--- src/rtl/sub_operand_sequencer_if.sv ---
`default_nettype none
// ============================================================================
// Module   : sub_operand_sequencer_if
// Brief    : Switch/button inputs, subtractor operand/result bus and status.
// Revision : 1.0
// ============================================================================
interface sub_operand_sequencer_if;
    logic [3:0] sw;
    logic       btn;
    logic [3:0] a_out;
    logic [3:0] b_out;
    logic [3:0] res_in;
    logic [3:0] flags_in;
    logic [3:0] res_q;
    logic [3:0] flags_q;
    logic [1:0] state_q;
    logic       valid;

    modport master (
        output sw, btn, res_in, flags_in,
        input  a_out, b_out, res_q, flags_q, state_q, valid
    );

    modport slave (
        input  sw, btn, res_in, flags_in,
        output a_out, b_out, res_q, flags_q, state_q, valid
    );
endinterface
`default_nettype wire

--- src/rtl/sub_operand_sequencer.sv ---
`default_nettype none
// ============================================================================
// Module   : sub_operand_sequencer
// Brief    : Debounced-button sequencer loading A/B into a 4-bit subtractor
//            and latching its result and flags.
// Revision : 1.0
// ============================================================================
module sub_operand_sequencer #(
    parameter int DEBOUNCE_CYCLES = 4
) (
    input  logic                   clk,
    input  logic                   rst,
    sub_operand_sequencer_if.slave bus
);

    localparam logic [7:0] DEB_MAX = 8'(DEBOUNCE_CYCLES);

    typedef enum logic [1:0] {
        LOAD_A = 2'b00,
        LOAD_B = 2'b01,
        EXEC   = 2'b10,
        SHOW   = 2'b11
    } state_t;

    logic       sync_meta;
    logic       sync_btn;
    logic [7:0] deb_cnt;
    logic       press;

    state_t     state, state_nxt;
    logic [3:0] a_q, a_nxt;
    logic [3:0] b_q, b_nxt;
    logic [3:0] res_r, res_nxt;
    logic [3:0] flags_r, flags_nxt;
    logic       valid_r, valid_nxt;

    // press fires only on the increment that lands on DEB_MAX; saturation
    // keeps a held button from firing again until sync_btn drops.
    always_ff @(posedge clk) begin
        if (rst) begin
            sync_meta <= 1'b0;
            sync_btn  <= 1'b0;
            deb_cnt   <= 8'd0;
            press     <= 1'b0;
        end else begin
            sync_meta <= bus.btn;
            sync_btn  <= sync_meta;
            press     <= 1'b0;
            if (!sync_btn) begin
                deb_cnt <= 8'd0;
            end else if (deb_cnt != DEB_MAX) begin
                deb_cnt <= deb_cnt + 8'd1;
                press   <= (deb_cnt == DEB_MAX - 8'd1);
            end
        end
    end

    always_ff @(posedge clk) begin
        if (rst) begin
            state   <= LOAD_A;
            a_q     <= 4'd0;
            b_q     <= 4'd0;
            res_r   <= 4'd0;
            flags_r <= 4'd0;
            valid_r <= 1'b0;
        end else begin
            state   <= state_nxt;
            a_q     <= a_nxt;
            b_q     <= b_nxt;
            res_r   <= res_nxt;
            flags_r <= flags_nxt;
            valid_r <= valid_nxt;
        end
    end

    always_comb begin
        state_nxt = state;
        a_nxt     = a_q;
        b_nxt     = b_q;
        res_nxt   = res_r;
        flags_nxt = flags_r;
        valid_nxt = valid_r;
        case (state)
            LOAD_A: begin
                if (press) begin
                    a_nxt     = bus.sw;
                    b_nxt     = 4'd0;
                    valid_nxt = 1'b0;
                    state_nxt = LOAD_B;
                end
            end
            LOAD_B: begin
                if (press) begin
                    b_nxt     = bus.sw;
                    state_nxt = EXEC;
                end
            end
            // Operands have been stable a full cycle; press is ignored here.
            EXEC: begin
                res_nxt   = bus.res_in;
                flags_nxt = bus.flags_in;
                valid_nxt = 1'b1;
                state_nxt = SHOW;
            end
            SHOW: begin
                if (press) begin
                    valid_nxt = 1'b0;
                    state_nxt = LOAD_A;
                end
            end
            default: state_nxt = LOAD_A;
        endcase
    end

    assign bus.a_out   = a_q;
    assign bus.b_out   = b_q;
    assign bus.res_q   = res_r;
    assign bus.flags_q = flags_r;
    assign bus.state_q = state;
    assign bus.valid   = valid_r;

endmodule
`default_nettype wire
--- src/flat_wrapper.sv ---
// flat-port wrapper written by rule: the top's interface ports become plain ports
module sub_operand_sequencer_flat 
#(
    parameter int DEBOUNCE_CYCLES = 4
)
  (clk, rst, bus_sw, bus_btn, bus_res_in, bus_flags_in, bus_a_out, bus_b_out, bus_res_q, bus_flags_q, bus_state_q, bus_valid);
  sub_operand_sequencer_if bus_i ();
  input  logic clk;
  input  logic rst;
  input wire logic [$bits(bus_i.sw)-1:0] bus_sw;
  input wire logic [$bits(bus_i.btn)-1:0] bus_btn;
  input wire logic [$bits(bus_i.res_in)-1:0] bus_res_in;
  input wire logic [$bits(bus_i.flags_in)-1:0] bus_flags_in;
  output wire logic [$bits(bus_i.a_out)-1:0] bus_a_out;
  output wire logic [$bits(bus_i.b_out)-1:0] bus_b_out;
  output wire logic [$bits(bus_i.res_q)-1:0] bus_res_q;
  output wire logic [$bits(bus_i.flags_q)-1:0] bus_flags_q;
  output wire logic [$bits(bus_i.state_q)-1:0] bus_state_q;
  output wire logic [$bits(bus_i.valid)-1:0] bus_valid;
  assign bus_i.sw = bus_sw;
  assign bus_i.btn = bus_btn;
  assign bus_i.res_in = bus_res_in;
  assign bus_i.flags_in = bus_flags_in;
  assign bus_a_out = bus_i.a_out;
  assign bus_b_out = bus_i.b_out;
  assign bus_res_q = bus_i.res_q;
  assign bus_flags_q = bus_i.flags_q;
  assign bus_state_q = bus_i.state_q;
  assign bus_valid = bus_i.valid;
  sub_operand_sequencer #(.DEBOUNCE_CYCLES(DEBOUNCE_CYCLES)) u_core (.clk(clk), .rst(rst), .bus(bus_i));
endmodule
--- config.mk ---
export PLATFORM = ihp-sg13g2
export DESIGN_NAME = sub_operand_sequencer_flat
export DESIGN_NICKNAME = d
export VERILOG_FILES = /design/src/rtl/sub_operand_sequencer_if.sv /design/src/rtl/sub_operand_sequencer.sv /design/src/flat_wrapper.sv
export SDC_FILE = /design/constraint.sdc
export NUM_CORES = 1
export LEC_CHECK = 0
export ABC_CLOCK_PERIOD_IN_PS = 1000
export BUFFER_PORTS_ARGS = -buffer_cell sg13g2_buf_2
export CAP_MARGIN = 0
export CORE_UTILIZATION = 40
export CTS_BUF_LIST = sg13g2_buf_4
export CTS_CLUSTER_SIZE = 7
export DETAILED_ROUTE_END_ITERATION = 16
export GPL_TIMING_DRIVEN = 0
export PLACE_DENSITY = 0.65
export SLEW_MARGIN = 20
export SYNTH_ARGS = -nofsm -noshare
export SYNTH_HDL_FRONTEND = slang
export SYNTH_SLANG_ARGS = --single-unit
--- constraint.sdc ---
create_clock -name clk -period 1 [get_ports clk]
set_input_delay 0.15 -clock clk [delete_from_list [all_inputs] [get_ports clk]]
set_output_delay 0.15 -clock clk [all_outputs]
set_load 0.005 [all_outputs]
-- Word level (Yosys, flattened, before mapping)
Index checks and enable logic that the tools add are counted.
- multiplexer cells: 9
- equal/unequal tests: 9
- add/subtract/negate cells: 1
- bitwise logic cells: 2
- reduce and logical (&&, ||, !) cells: 10
- operators with widths (cell ; count):
    $add 8x1->8 const B ; 1
    $eq 8x2->1 const B ; 1
    $mux 4 ; 2
    $ne 2x1->1 const B ; 4
    $ne 8x3->1 const B ; 1
    $pmux 2 s4 ; 1
    $pmux 4 s2 ; 1
    $mux 2 ; 3
    $reduce_and 3->1 ; 2
    $eq 2x2->1 const B ; 2
    $reduce_and 2->1 ; 2
    $reduce_bool 2->1 ; 2
    $reduce_or 2->1 ; 2
    $reduce_or 3->1 ; 1
    $eq 2x1->1 const B ; 1
    $logic_not 2->1 ; 1
    $not 1->1 ; 2
    $pmux 1 s2 ; 1
    $mux 1 ; 1
- bits in registers: 30
- output and inout bits: 19
- logic and storage cells: 41

-- Longest topological paths before layout
Gate-level depths: netlist (run 1).
- word-level depth: 4
- gate-level depth with buffers: 4
- mapped depth without buffers: 3

-- Least setup slack after synthesis (run 1)
Ideal clock, no wire load.
- kind: flip-flop to flip-flop
- start point: register u_core.deb_cnt[1]
- end point: register u_core.deb_cnt[7]
- required time: 0.862 ns
- setup time: 0.138 ns
- slack: 0.133 ns
- stages on the path, launching flop included: 4
- data arrival time: 0.729 ns
- path buffers: 0
- clock period less this slack: 0.867 ns
- path through: dfrbpq_1 nand4_1 or3_1 a221oi_1
- longest elaborated chain between the ends: 1
- elaborated cells on any way between the ends: 2
- those cells by class: add/sub (1); eq/ne (1)
- ends and longest elaborated chain (item ; RTL line ; source):
    from (decl) ; sub_operand_sequencer.sv:27 ; logic [7:0] deb_cnt;
    from (signal assigned) ; sub_operand_sequencer.sv:52 ; deb_cnt <= deb_cnt + 8'd1;
    $add 8x1->8 / $ne 8x3->1 (equally long branches) ; sub_operand_sequencer.sv:52, sub_operand_sequencer.sv:51 ;
Parallel ways exist; a longest one is shown, timed or not.
A chain may end at the register's enable or synchronous reset.

-- Worst setup path after layout (run 1)
- start point: register u_core.state[0], in the netlist u_core.bus.state_q[0]
- end point: register u_core.flags_r[0], in the netlist u_core.bus.flags_q[0]
- longest elaborated chain between the ends: 1
- ends and longest elaborated chain (item ; RTL line ; source):
    from (decl) ; sub_operand_sequencer.sv:30 ; state_t state, state_nxt;
    from (signal assigned) ; sub_operand_sequencer.sv:67 ; state <= state_nxt;
    $eq 2x2->1 ; sub_operand_sequencer.sv:83 ; case (state)
    to (signal assigned) ; sub_operand_sequencer.sv:71 ; flags_r <= flags_nxt;
    to (decl) ; sub_operand_sequencer.sv:34 ; logic [3:0] flags_r, flags_nxt;
Every way passes these cells.

==> out/metrics.csv, run 1 <==
stage,metric,value,unit
floorplan,die_h,113,um
clock_network,cts_tree,done,
timing,hold_viol,0,
grt,antenna_found_initial,0,
detailed_routing,wl_per_cell,19.3,um
clock_network,cts_buffers,9,
synth,yosysUniqueCellTypes,25,
floorplan,rows,20,
synth,synth_top_area_cell,dfrbpq_1,
timing,slew_headroom,92.3,%
power_and_ir_drop,p_sw_share,13.4,%
final_layout,utilization,54.0,%
timing,setup_viol,0,
synth,yosys_warnings,1,
clock_network,root_buffer,buf_4,
grt,grt_pass1_wl,6.73,mm
clock_network,cts_sinks,30,
worst_setup_path,r2r_slack,0.08,ns
floorplan,core_area,5840,um2
power_and_ir_drop,combPwrFrac,2.2,%
synth,synth_seq_cells,30,
power_and_ir_drop,clkPwrFrac,26.7,%
min_path,hold_end,u_core.sync_meta,
place,hpwl,3.31,mm
timing,final_max_slew_viol_count,0,
worst_setup_path,crit_path_end_kind,flip-flop,
synth,synth_cells,136,
place,post-place-cells,204,
place,port_buffers,33,
worst_setup_path,path_max_fanout,8,
detailed_routing,drtPass1Iterations,4,
detailed_routing,antenna_left,0,
final_layout,multi_input_area,896,um2
floorplan,dieArea,12700,um2
clock_network,path_clk_slew,0.04,ns
worst_setup_path,start_kind,flip-flop,
floorplan,die_x,113,um
timing,worst_pin_slew,0.193,ns
final_layout,stdcell_count,218,
power_and_ir_drop,vdd_drop_max,3.62,mV
worst_setup_path,timing.rr.start,u_core.bus.state_q[0],
timing,rsz0062_at_grt,false,
worst_setup_path,critPathKind,flip-flop to flip-flop,
synth,synth.top_cell.area_share,60.6,%
detailed_routing,drtIter0Drc,69,
detailed_routing,via_per_inst,5.01,
synth,synth_area_leaders,"dfrbpq_1 61%, a21oi_1 7.1%, nand2_1 6.9%",
synth,syn_area,2430,um2
min_path,worstHoldStart,bus_btn,
min_path,min_path_type,primary input to flip-flop,
detailed_routing,route.metal4.wl,120,um
clock_network,clk_latency,0.22,ns
final_layout,fillers,341,
worst_setup_path,worst-endpoint-arrival,1.01,ns
floorplan,tap_cells,0,
timing,period_share,92.4,%
clock_network,htree_levels,3,
final_layout,seq_area,1470,um2
grt,grt.total_usage,5.08,%
clock_network,clock_path_buffers,2,
detailed_routing,drc_errors,0,
detailed_routing,wl,4.21,mm
detailed_routing,vias,1092,
final_layout,drive_gt1_share,22.9,%
floorplan,io_pins,34,
worst_setup_path,crit_required,1.09,ns
worst_setup_path,r2r-end,u_core.bus.flags_q[0],
grt,grt_pass1_vias,1107,
job,cap_violations,0,
final_layout,area_delta_synth_final,30.1,%
power_and_ir_drop,power.internal,1.98,mW
final_layout,layout.nets,233,
worst_setup_path,reg2regPathDepth,6,
timing,drv_fanout,0,
power_and_ir_drop,power.switching,0.307,mW
floorplan,floorplan.initialDensity,41.5,%
grt,grt_max_degree,9,
synth,avgSynthCellArea,17.8,um2
place,gp_congestion,0.436,
synth,ys_seq_area_share,60.6,%
detailed_routing,wl_metal3,1.64,mm
status,status,finished clean,
power_and_ir_drop,cellPowerDensity,725,nW/um2
timing,clock_skew,0.00344,ns
power_and_ir_drop,leakage,179,nW
clock_network,cts_hold_buf,0,
timing,min_period,0.924,ns
final_layout,diodes,0,
timing,fmaxAchievable,1080,MHz
grt,grt_remaining_overflow,0,
min_path,min_path_cells,2,
detailed_routing,wl_metal2,2.45,mm
power_and_ir_drop,p_seq_share,71.2,%
## kinds of logic (layout without fill, tap and decap cells)
logic type | Yosys count | count (layout) | share of synthesized area, %
buffers and inverters | 8 | 61 | 2.32
other | 1 | 30 | 0.299
AND/OR/NAND/NOR | 62 | 62 | 22.1
XOR/XNOR | 5 | 5 | 2.99
flip-flops | 30 | 30 | 60.6
AO/OA/AOI/OAI | 30 | 30 | 11.7
## cell type report
type	count	share of cell area, %
clock buffers	9	4.14
clock inverters	2	0.345
inverters	3	0.517
multi-input cells	97	28.4
plain buffers	5	1.26
flip-flops and latches	30	46.6
tie cells	30	6.90
repair buffers	42	11.9
## cell usage in the layout, fill, tap and decap left out, types with 2 or more instances in the layout
cell type / instances
a21oi_1: 19
a221oi_1: 2
buf_1: 9
buf_2: 37
buf_4: 10
dfrbpq_1: 30
inv_1: 5
nand2_1: 23
nand2b_1: 4
nand3_1: 10
nor2_1: 7
nor2b_1: 3
nor2b_2: 2
nor3_1: 3
o21ai_1: 9
or2_1: 2
or3_1: 2
tiehi: 30
xnor2_1: 2
xor2_1: 3
## timing repair
action,in CTS,in global routing
setup endpoints to repair,7,7
resized for setup,2,2
endpoints found under the hold margin,0,0
pin swaps,0,1
setup buffers,0,3
## worst max-delay path, cell delays in order, from the launching register on
cell      delay (ns)
dfrbpq_1        0.20
buf_2           0.09
buf_2           0.12
nand2b_1        0.11
buf_4           0.13
nand2_1         0.06
a21oi_1         0.08
## state kept, by name (all words and copies together), names as in the netlist
| register | cells |
|---|---|
| u_core.bus.res_q | 4 |
| u_core.bus.valid | 1 |
| u_core.sync_btn | 1 |
| u_core.bus.state_q | 2 |
| u_core.press | 1 |
| u_core.bus.flags_q | 4 |
| u_core.bus.b_out | 4 |
| u_core.sync_meta | 1 |
| u_core.deb_cnt | 8 |
| u_core.bus.a_out | 4 |
## Yosys cell counts
| cell | n |
|---|---|
| nor2b_1 | 4 |
| tiehi | 1 |
| or3_1 | 2 |
| and4_1 | 1 |
| nand3_1 | 10 |
| xnor2_1 | 2 |
| nand2b_1 | 4 |
| xor2_1 | 3 |
| nand4_1 | 1 |
| inv_1 | 3 |
| nor3_1 | 3 |
| o21ai_1 | 9 |
| dfrbpq_1 | 30 |
| nor2_1 | 7 |
| nor4_1 | 1 |
| buf_2 | 2 |
| nand3b_1 | 1 |
| and2_1 | 1 |
| a221oi_1 | 2 |
| buf_1 | 3 |
| or3_2 | 1 |
| a21oi_1 | 19 |
| nand2_1 | 23 |
| or2_1 | 2 |
| nor2b_2 | 1 |
## how the worst max path moves through the flow
stage                          start  cells past startpoint                     to
5_1_grt        u_core.bus.state_q[0]                      6    u_core.bus.res_q[0]
3_5_place_dp   u_core.bus.state_q[0]                      6    u_core.bus.res_q[0]
4_1_cts            u_core.deb_cnt[1]                      3      u_core.deb_cnt[7]
3_3_place_gp       u_core.deb_cnt[1]                      3      u_core.deb_cnt[7]
2_1_floorplan      u_core.deb_cnt[1]                      3      u_core.deb_cnt[7]
6_report       u_core.bus.state_q[0]                      6  u_core.bus.flags_q[0]
## metal layers
metal   track usage (%)  up-vias  part of all wire, %
Metal2             14.5      456                   58
Metal4                0        0                  2.8
Metal1                -      623                    -
Metal3             6.82       13                   39
Metal5                0        -                    0
## stage by stage
step	hold slack [ns]	total power, mW	TNS [ns]	area (um2)	worst slack (ns)
final	0.0848	2.29	0	3160	0.0760
after global routing	0.0576	2.37	0	3160	0.0104
after CTS	0.0774	2.31	0	3120	0.0116
after detailed placement	0.258	1.69	-0.204	2980	-0.0408
after global placement	0.255	1.69	0	2940	0.0595
after floorplan	0.240	1.67	0	2640	0.133
## power groups by stage
stage / Combinational [mW] / Sequential, mW / Clock, mW
after floorplan: 0.0216 / 1.65 / 0
final: 0.0494 / 1.63 / 0.610
after global placement: 0.0450 / 1.65 / 0
after CTS: 0.0485 / 1.63 / 0.636
after global routing: 0.0566 / 1.63 / 0.690
after detailed placement: 0.0484 / 1.65 / 0
(Power assumes the default switching activity.)
==> inputs of run 2 (changes only) <==
--- a/config.mk
+++ b/config.mk
@@ -5,15 +5,18 @@
 export SDC_FILE = /design/constraint.sdc
 export NUM_CORES = 1
 export LEC_CHECK = 0
-export ABC_CLOCK_PERIOD_IN_PS = 1000
+export ABC_CLOCK_PERIOD_IN_PS = 950
 export BUFFER_PORTS_ARGS = -buffer_cell sg13g2_buf_2
 export CAP_MARGIN = 0
+export CELL_PAD_IN_SITES_DETAIL_PLACEMENT = 0
+export CELL_PAD_IN_SITES_GLOBAL_PLACEMENT = 1
 export CORE_UTILIZATION = 40
 export CTS_BUF_LIST = sg13g2_buf_4
 export CTS_CLUSTER_SIZE = 7
 export DETAILED_ROUTE_END_ITERATION = 16
 export GPL_TIMING_DRIVEN = 0
-export PLACE_DENSITY = 0.65
+export MAX_ROUTING_LAYER = Metal4
+export PLACE_DENSITY = 0.79
 export SLEW_MARGIN = 20
 export SYNTH_ARGS = -nofsm -noshare
 export SYNTH_HDL_FRONTEND = slang
==> constraint.sdc (replaced) <==
create_clock -name clk -period 0.95 [get_ports clk]
set_input_delay 0.1425 -clock clk [delete_from_list [all_inputs] [get_ports clk]]
set_output_delay 0.1425 -clock clk [all_outputs]
set_load 0.005 [all_outputs]
==> run 2 against run 1 <==
- cell area is 0.92% higher
- core utilization rose by 0.50 points
- sequential share of layout area down 0.20 points
- non-clock buffer count is 1 higher
- register-to-register slack got worse by 0.03 ns
- fmax rose by 2.2%
- largest power group unchanged
- total power rose by 5.6%
==> out/metrics.csv, run 2 (synthesized netlist as in run 1, its figures left out) <==
stage,metric,value,unit,change
grt,grt_max_degree,9,,unchanged
grt,grt_remaining_overflow,0,,unchanged
worst_setup_path,r2r-end,u_core.deb_cnt[6],,
timing,period_share,95.2,%,+2.8 points
worst_setup_path,path_max_fanout,7,,-1
floorplan,rows,20,,unchanged
grt,busiest_layer,Metal2,,
timing,fmaxAchievable,1110,MHz,+2.2%
final_layout,stdcell_area,3190,um2,+0.92%
grt,grt.total_usage,7.50,%,+2.4 points
grt,grtUsagemetal3,8.09,%,+1.3 points
final_layout,regMostFlops,u_core.deb_cnt,,
final_layout,largest_reg_flops,8,,unchanged
detailed_routing,via_per_inst,5.25,,+4.7%
detailed_routing,wl,4.63,mm,+10%
timing,fin_ws,0.0458,ns,-0.0302 ns
worst_setup_path,r2r_slack,0.05,ns,-0.03 ns
grt,grt_pass1_vias,1167,,+5.4%
timing,worst_pin_slew,0.188,ns,-0.00534 ns
clock_network,path_clk_slew,0.04,ns,about the same
final_layout,utilization,54.5,%,+0.50 points
place,dpl_worst_slack,-0.0534,ns,-0.0126 ns
final_layout,area_delta_synth_final,31.3,%,
final_layout,fillers,347,,+1.8%
worst_setup_path,reg2regPathDepth,4,,-2
floorplan,dieArea,12700,um2,unchanged
worst_setup_path,start_kind,flip-flop,,
worst_setup_path,crit_required,1.04,ns,-0.05 ns
detailed_routing,drc_errors,0,,unchanged
detailed_routing,wl_per_cell,21.2,um,+9.5%
min_path,min_path_type,primary input to flip-flop,,
floorplan,core_area,5840,um2,unchanged
status,status,finished clean,,
min_path,min_path_cells,2,,unchanged
timing,drv_fanout,0,,unchanged
floorplan,floorplan.initialDensity,41.5,%,unchanged
final_layout,drive_gt1_share,25.6,%,+2.6 points
worst_setup_path,crit_start,u_core.deb_cnt[1],,
floorplan,tap_cells,0,,unchanged
job,cap_violations,0,,unchanged
timing,setup_viol,0,,unchanged
min_path,hold_end,u_core.sync_meta,,
min_path,worstHoldStart,bus_btn,,
timing,tns,0,ns,unchanged
grt,grt_util_metal2,14.2,%,-0.27 points
clock_network,htree_levels,3,,unchanged
clock_network,cts_tree,done,,
floorplan,die_h,113,um,unchanged
clock_network,cts_hold_buf,0,,unchanged
place,gp_congestion,0.549,,+26%
timing,min_period,0.904,ns,-0.0198 ns
floorplan,io_pins,34,,unchanged
clock_network,cts_buffers,9,,unchanged
power_and_ir_drop,vdd_drop_max,4.09,mV,+13%
timing,rsz0062_at_grt,false,,
place,hpwl,3.63,mm,+9.8%
worst_setup_path,worst-endpoint-arrival,1.00,ns,about the same
grt,grt_pass1_wl,7.24,mm,+7.5%
clock_network,clk_latency,0.22,ns,about the same
final_layout,layout.nets,234,,+0.43%
timing,slew_headroom,92.5,%,+0.21 points
worst_setup_path,timing.rr.start,u_core.deb_cnt[1],,
detailed_routing,antenna_left,0,,unchanged
floorplan,die_x,113,um,unchanged
final_layout,final_cell_mix,"38 x buf_2, 30 x tiehi, 26 x dfrbpq_1",,
timing,clock_skew,0.00505,ns,+0.00162 ns
detailed_routing,drtIter0Drc,48,,-30%
timing,final_max_slew_viol_count,0,,unchanged
power_and_ir_drop,cellPowerDensity,758,nW/um2,+4.7%
timing,timing.hold.ws,0.0757,ns,-0.00904 ns
clock_network,root_buffer,buf_4,,
power_and_ir_drop,leakage,176,nW,-1.4%
detailed_routing,drtPass1Iterations,4,,unchanged
detailed_routing,vias,1149,,+5.2%
worst_setup_path,crit_path_end_kind,flip-flop,,
place,port_buffers,33,,unchanged
clock_network,clock_path_buffers,2,,unchanged
final_layout,layout_commonest_cell,buf_2,,
place,place_area,2980,um2,unchanged
grt,antenna_found_initial,0,,unchanged
clock_network,cts_sinks,30,,unchanged
grt,use_metal4,0,%,unchanged
timing,hold_viol,0,,unchanged
worst_setup_path,critPathKind,flip-flop to flip-flop,,
final_layout,diodes,0,,unchanged
==> run 2: changes by cell type in the layout (fill, tap and decap cells not counted), sizes merged <==
cell / delta
buf: +1
==> run 2: how the worst max path moves through the flow <==
stage	cells after the start	to	slack, ns
3_3_place_gp	3	u_core.deb_cnt[7]	-0.005
6_report	4	u_core.deb_cnt[6]	0.05
5_1_grt	4	u_core.deb_cnt[6]	0.0008
3_5_place_dp	3	u_core.deb_cnt[7]	-0.05
4_1_cts	5	u_core.bus.b_out[0]	0.008
2_1_floorplan	3	u_core.deb_cnt[7]	0.08
==> run 2: layout make-up <==
cell class / count / area, um2 / area share, %
Buffer: 5 / 41.7 / 1.31
Multi-Input combinational cell: 97 / 900 / 28.2
Clock inverter: 2 / 10.9 / 0.342
Clock buffer: 9 / 131 / 4.10
Sequential cell: 30 / 1480 / 46.4
Tie cell: 30 / 218 / 6.83
Inverter: 3 / 16.3 / 0.513
Timing Repair Buffer: 43 / 392 / 12.3
==> run 2: timing repair <==
| action | CTS | global route |
|---|---|---|
| setup buffers | 3 | 1 |
| pin swaps | 1 | 1 |
| resized for setup | 1 | 8 |
| endpoints found under the setup margin | 6 | 16 |
==> run 2: report_power, final <==
part           internal [mW]  switching, mW  total, mW
logic                 0.0209         0.0321     0.0530
clock network          0.352          0.297      0.649
registers               1.71        0.00181       1.71
total                   2.09          0.331       2.42
==> run 2: metrics by stage <==
stage | std cells | total power [mW]
6_report | 219 | 2.42
5_1_grt | 219 | 2.51
4_1_cts | 218 | 2.43
3_5_place_dp | 204 | 1.78
3_3_place_gp | 198 | 1.78
2_1_floorplan | 165 | 1.75
==> run 2: metal layers <==
layer	wire, um	vias up	share of wire (%)
Metal1	-	629	-
Metal2	2600	508	56
Metal3	1970	12	43
Metal4	56	0	1.2
Metal5	0	-	0
==> run 2: critical path: stages, from the launching register on <==
cell,delay [ns]
dfrbpq_2,0.22
nand4_1,0.18
buf_2,0.13
or3_2,0.17
a21oi_1,0.07
==> inputs of run 3 (changes only) <==
--- a/config.mk
+++ b/config.mk
@@ -14,7 +14,6 @@
 export CTS_BUF_LIST = sg13g2_buf_4
 export CTS_CLUSTER_SIZE = 7
 export DETAILED_ROUTE_END_ITERATION = 16
-export GPL_TIMING_DRIVEN = 0
 export MAX_ROUTING_LAYER = Metal4
 export PLACE_DENSITY = 0.79
 export SLEW_MARGIN = 20
==> run 3 against run 2 <==
- final cell count down 3.2%
- clock skew down 0.0022 ns
- register-to-register slack better by 0.02 ns
- sequential power about the same
- clock power about the same
- cell area down 2.5%
- critical path depth down 1
- worst setup slack better by 0.016 ns
- via count down 3.4%
- worst hold slack better by 0.0025 ns
- combinational power down 6.6%
- wire length down 8.3%
==> out/metrics.csv, run 3 (synthesized netlist as in run 1, its figures left out) <==
stage,metric,value,unit,change
place,place_area,2960,um2,-0.67%
floorplan,dieArea,12700,um2,unchanged
timing,period_share,93.4,%,-1.7 points
grt,grt_pass1_wl,6.75,mm,-6.7%
worst_setup_path,critical_path.cell_chain,nand4_1 -> or3_1 -> a221oi_1,,
worst_setup_path,start_kind,flip-flop,,
final_layout,diodes,0,,unchanged
grt,grt.total_usage,7.08,%,-0.41 points
floorplan,floorplan.initialDensity,41.5,%,unchanged
final_layout,layout.nets,227,,-3.0%
clock_network,clock_path_buffers,2,,unchanged
worst_setup_path,path_delay_family,simple AND/OR/NAND/NOR gates,,
place,gp_congestion,0.548,,-0.11%
timing,slew_headroom,92.4,%,about the same
clock_network,clk_latency,0.22,ns,about the same
timing,drv_fanout,0,,unchanged
timing,final_max_slew_viol_count,0,,unchanged
floorplan,core_area,5840,um2,unchanged
job,cap_violations,0,,unchanged
clock_network,cts_sinks,30,,unchanged
final_layout,drive_gt1_share,23.6,%,-2.0 points
floorplan,tap_cells,0,,unchanged
clock_network,root_buffer,buf_4,,
worst_setup_path,worst-endpoint-arrival,0.96,ns,-0.04 ns
timing,clock_skew,0.00288,ns,-0.00217 ns
grt,grt_pass1_vias,1149,,-1.5%
place,port_buffers,33,,unchanged
timing,rsz0062_at_grt,false,,
final_layout,final_cell_mix,"36 x buf_2, 30 x tiehi, 27 x dfrbpq_1",,
timing,fmaxAchievable,1130,MHz,+1.9%
power_and_ir_drop,vdd_drop_max,4.31,mV,+5.6%
worst_setup_path,path_buf_inv,0,,-1
clock_network,cts_buffers,9,,unchanged
final_layout,largest_reg_flops,8,,unchanged
clock_network,cts_tree,done,,
worst_setup_path,critPathMaxStageDelay,0.22,ns,about the same
detailed_routing,drtIter0Drc,35,,-27%
detailed_routing,wl_per_cell,20.0,um,-5.3%
detailed_routing,drtPass1Iterations,4,,unchanged
clock_network,cts_post_setup_buffers_inserted,0,,-3
grt,grt_remaining_overflow,0,,unchanged
worst_setup_path,crit_path_end_kind,flip-flop,,
final_layout,area_delta_synth_final,28.0,%,
clock_network,htree_levels,3,,unchanged
timing,worst_pin_slew,0.190,ns,+0.00191 ns
power_and_ir_drop,leakage,182,nW,+3.2%
floorplan,die_h,113,um,unchanged
detailed_routing,wl,4.25,mm,-8.3%
timing,hold_viol,0,,unchanged
worst_setup_path,critPathKind,flip-flop to flip-flop,,
power_and_ir_drop,cellPowerDensity,778,nW/um2,+2.5%
clock_network,path_clk_slew,0.04,ns,about the same
timing,tns,0,ns,unchanged
detailed_routing,via_per_inst,5.24,,-0.20%
floorplan,die_x,113,um,unchanged
worst_setup_path,crit_required,1.02,ns,-0.02 ns
min_path,min_path_type,primary input to flip-flop,,
place,hpwl,3.34,mm,-8.0%
grt,antenna_found_initial,0,,unchanged
worst_setup_path,crit_slowest_cell,dfrbpq_1,,
timing,min_period,0.888,ns,-0.0164 ns
floorplan,rows,20,,unchanged
power_and_ir_drop,power,2.42,mW,about the same
final_layout,regMostFlops,u_core.deb_cnt,,
status,status,finished clean,,
detailed_routing,drc_errors,0,,unchanged
worst_setup_path,path_max_fanout,4,,-3
final_layout,layout_commonest_cell,buf_2,,
detailed_routing,antenna_left,0,,unchanged
timing,timing.hold.ws,0.0782,ns,+0.00245 ns
floorplan,io_pins,34,,unchanged
final_layout,utilization,53.2,%,-1.4 points
grt,grt_max_degree,9,,unchanged
detailed_routing,vias,1110,,-3.4%
final_layout,stdcell_area,3110,um2,-2.5%
timing,setup_viol,0,,unchanged
run 3: timing repair:
| action | 4_1_cts | 5_1_grt |
|---|---|---|
| setup endpoints to repair | 0 | 2 |
| resized for setup | 0 | 3 |
| hold buffers | 0 | 0 |
run 3: stage by stage:
stage / setup slack, ns / instances
after floorplan: 0.0830 / 165
after global placement: 0.122 / 201
after detailed placement: 0.0517 / 201
after CTS: 0.0410 / 212
after global routing: 0.0194 / 212
final: 0.0623 / 212
run 3: report_power, final:
group          internal (mW)  switching [mW]
registers               1.71         0.00185
clock network          0.352           0.300
logic                 0.0201          0.0294
run 3: layout make-up:
class,count,area [um2]
Multi-Input combinational cell,97,893
Clock inverter,2,10.9
Fill cell,338,2740
Inverter,3,16.3
Sequential cell,30,1480
Clock buffer,9,131
Tie cell,30,218
Timing Repair Buffer,41,363
run 3: routing by layer:
metal / up-vias / routed length (um) / global-route usage [%]
Metal3: 26 / 1880 / 7.88
Metal4: 0 / 59 / 0.0764
Metal5: - / 0 / -
Metal2: 474 / 2300 / 13.0
Metal1: 610 / - / -
run 3: final timing paths:
| kind | from | to | slack [ns] | depth (start not counted) |
|---|---|---|---|---|
| max | u_core.deb_cnt[3] | u_core.deb_cnt[7] | 0.06 | 3 |
| min | bus_btn | u_core.sync_meta | 0.08 | 2 |
| max reg2reg | u_core.deb_cnt[3] | u_core.deb_cnt[7] | 0.06 | 3 |
| min reg2reg | u_core.sync_meta | u_core.sync_btn | 0.26 | 1 |
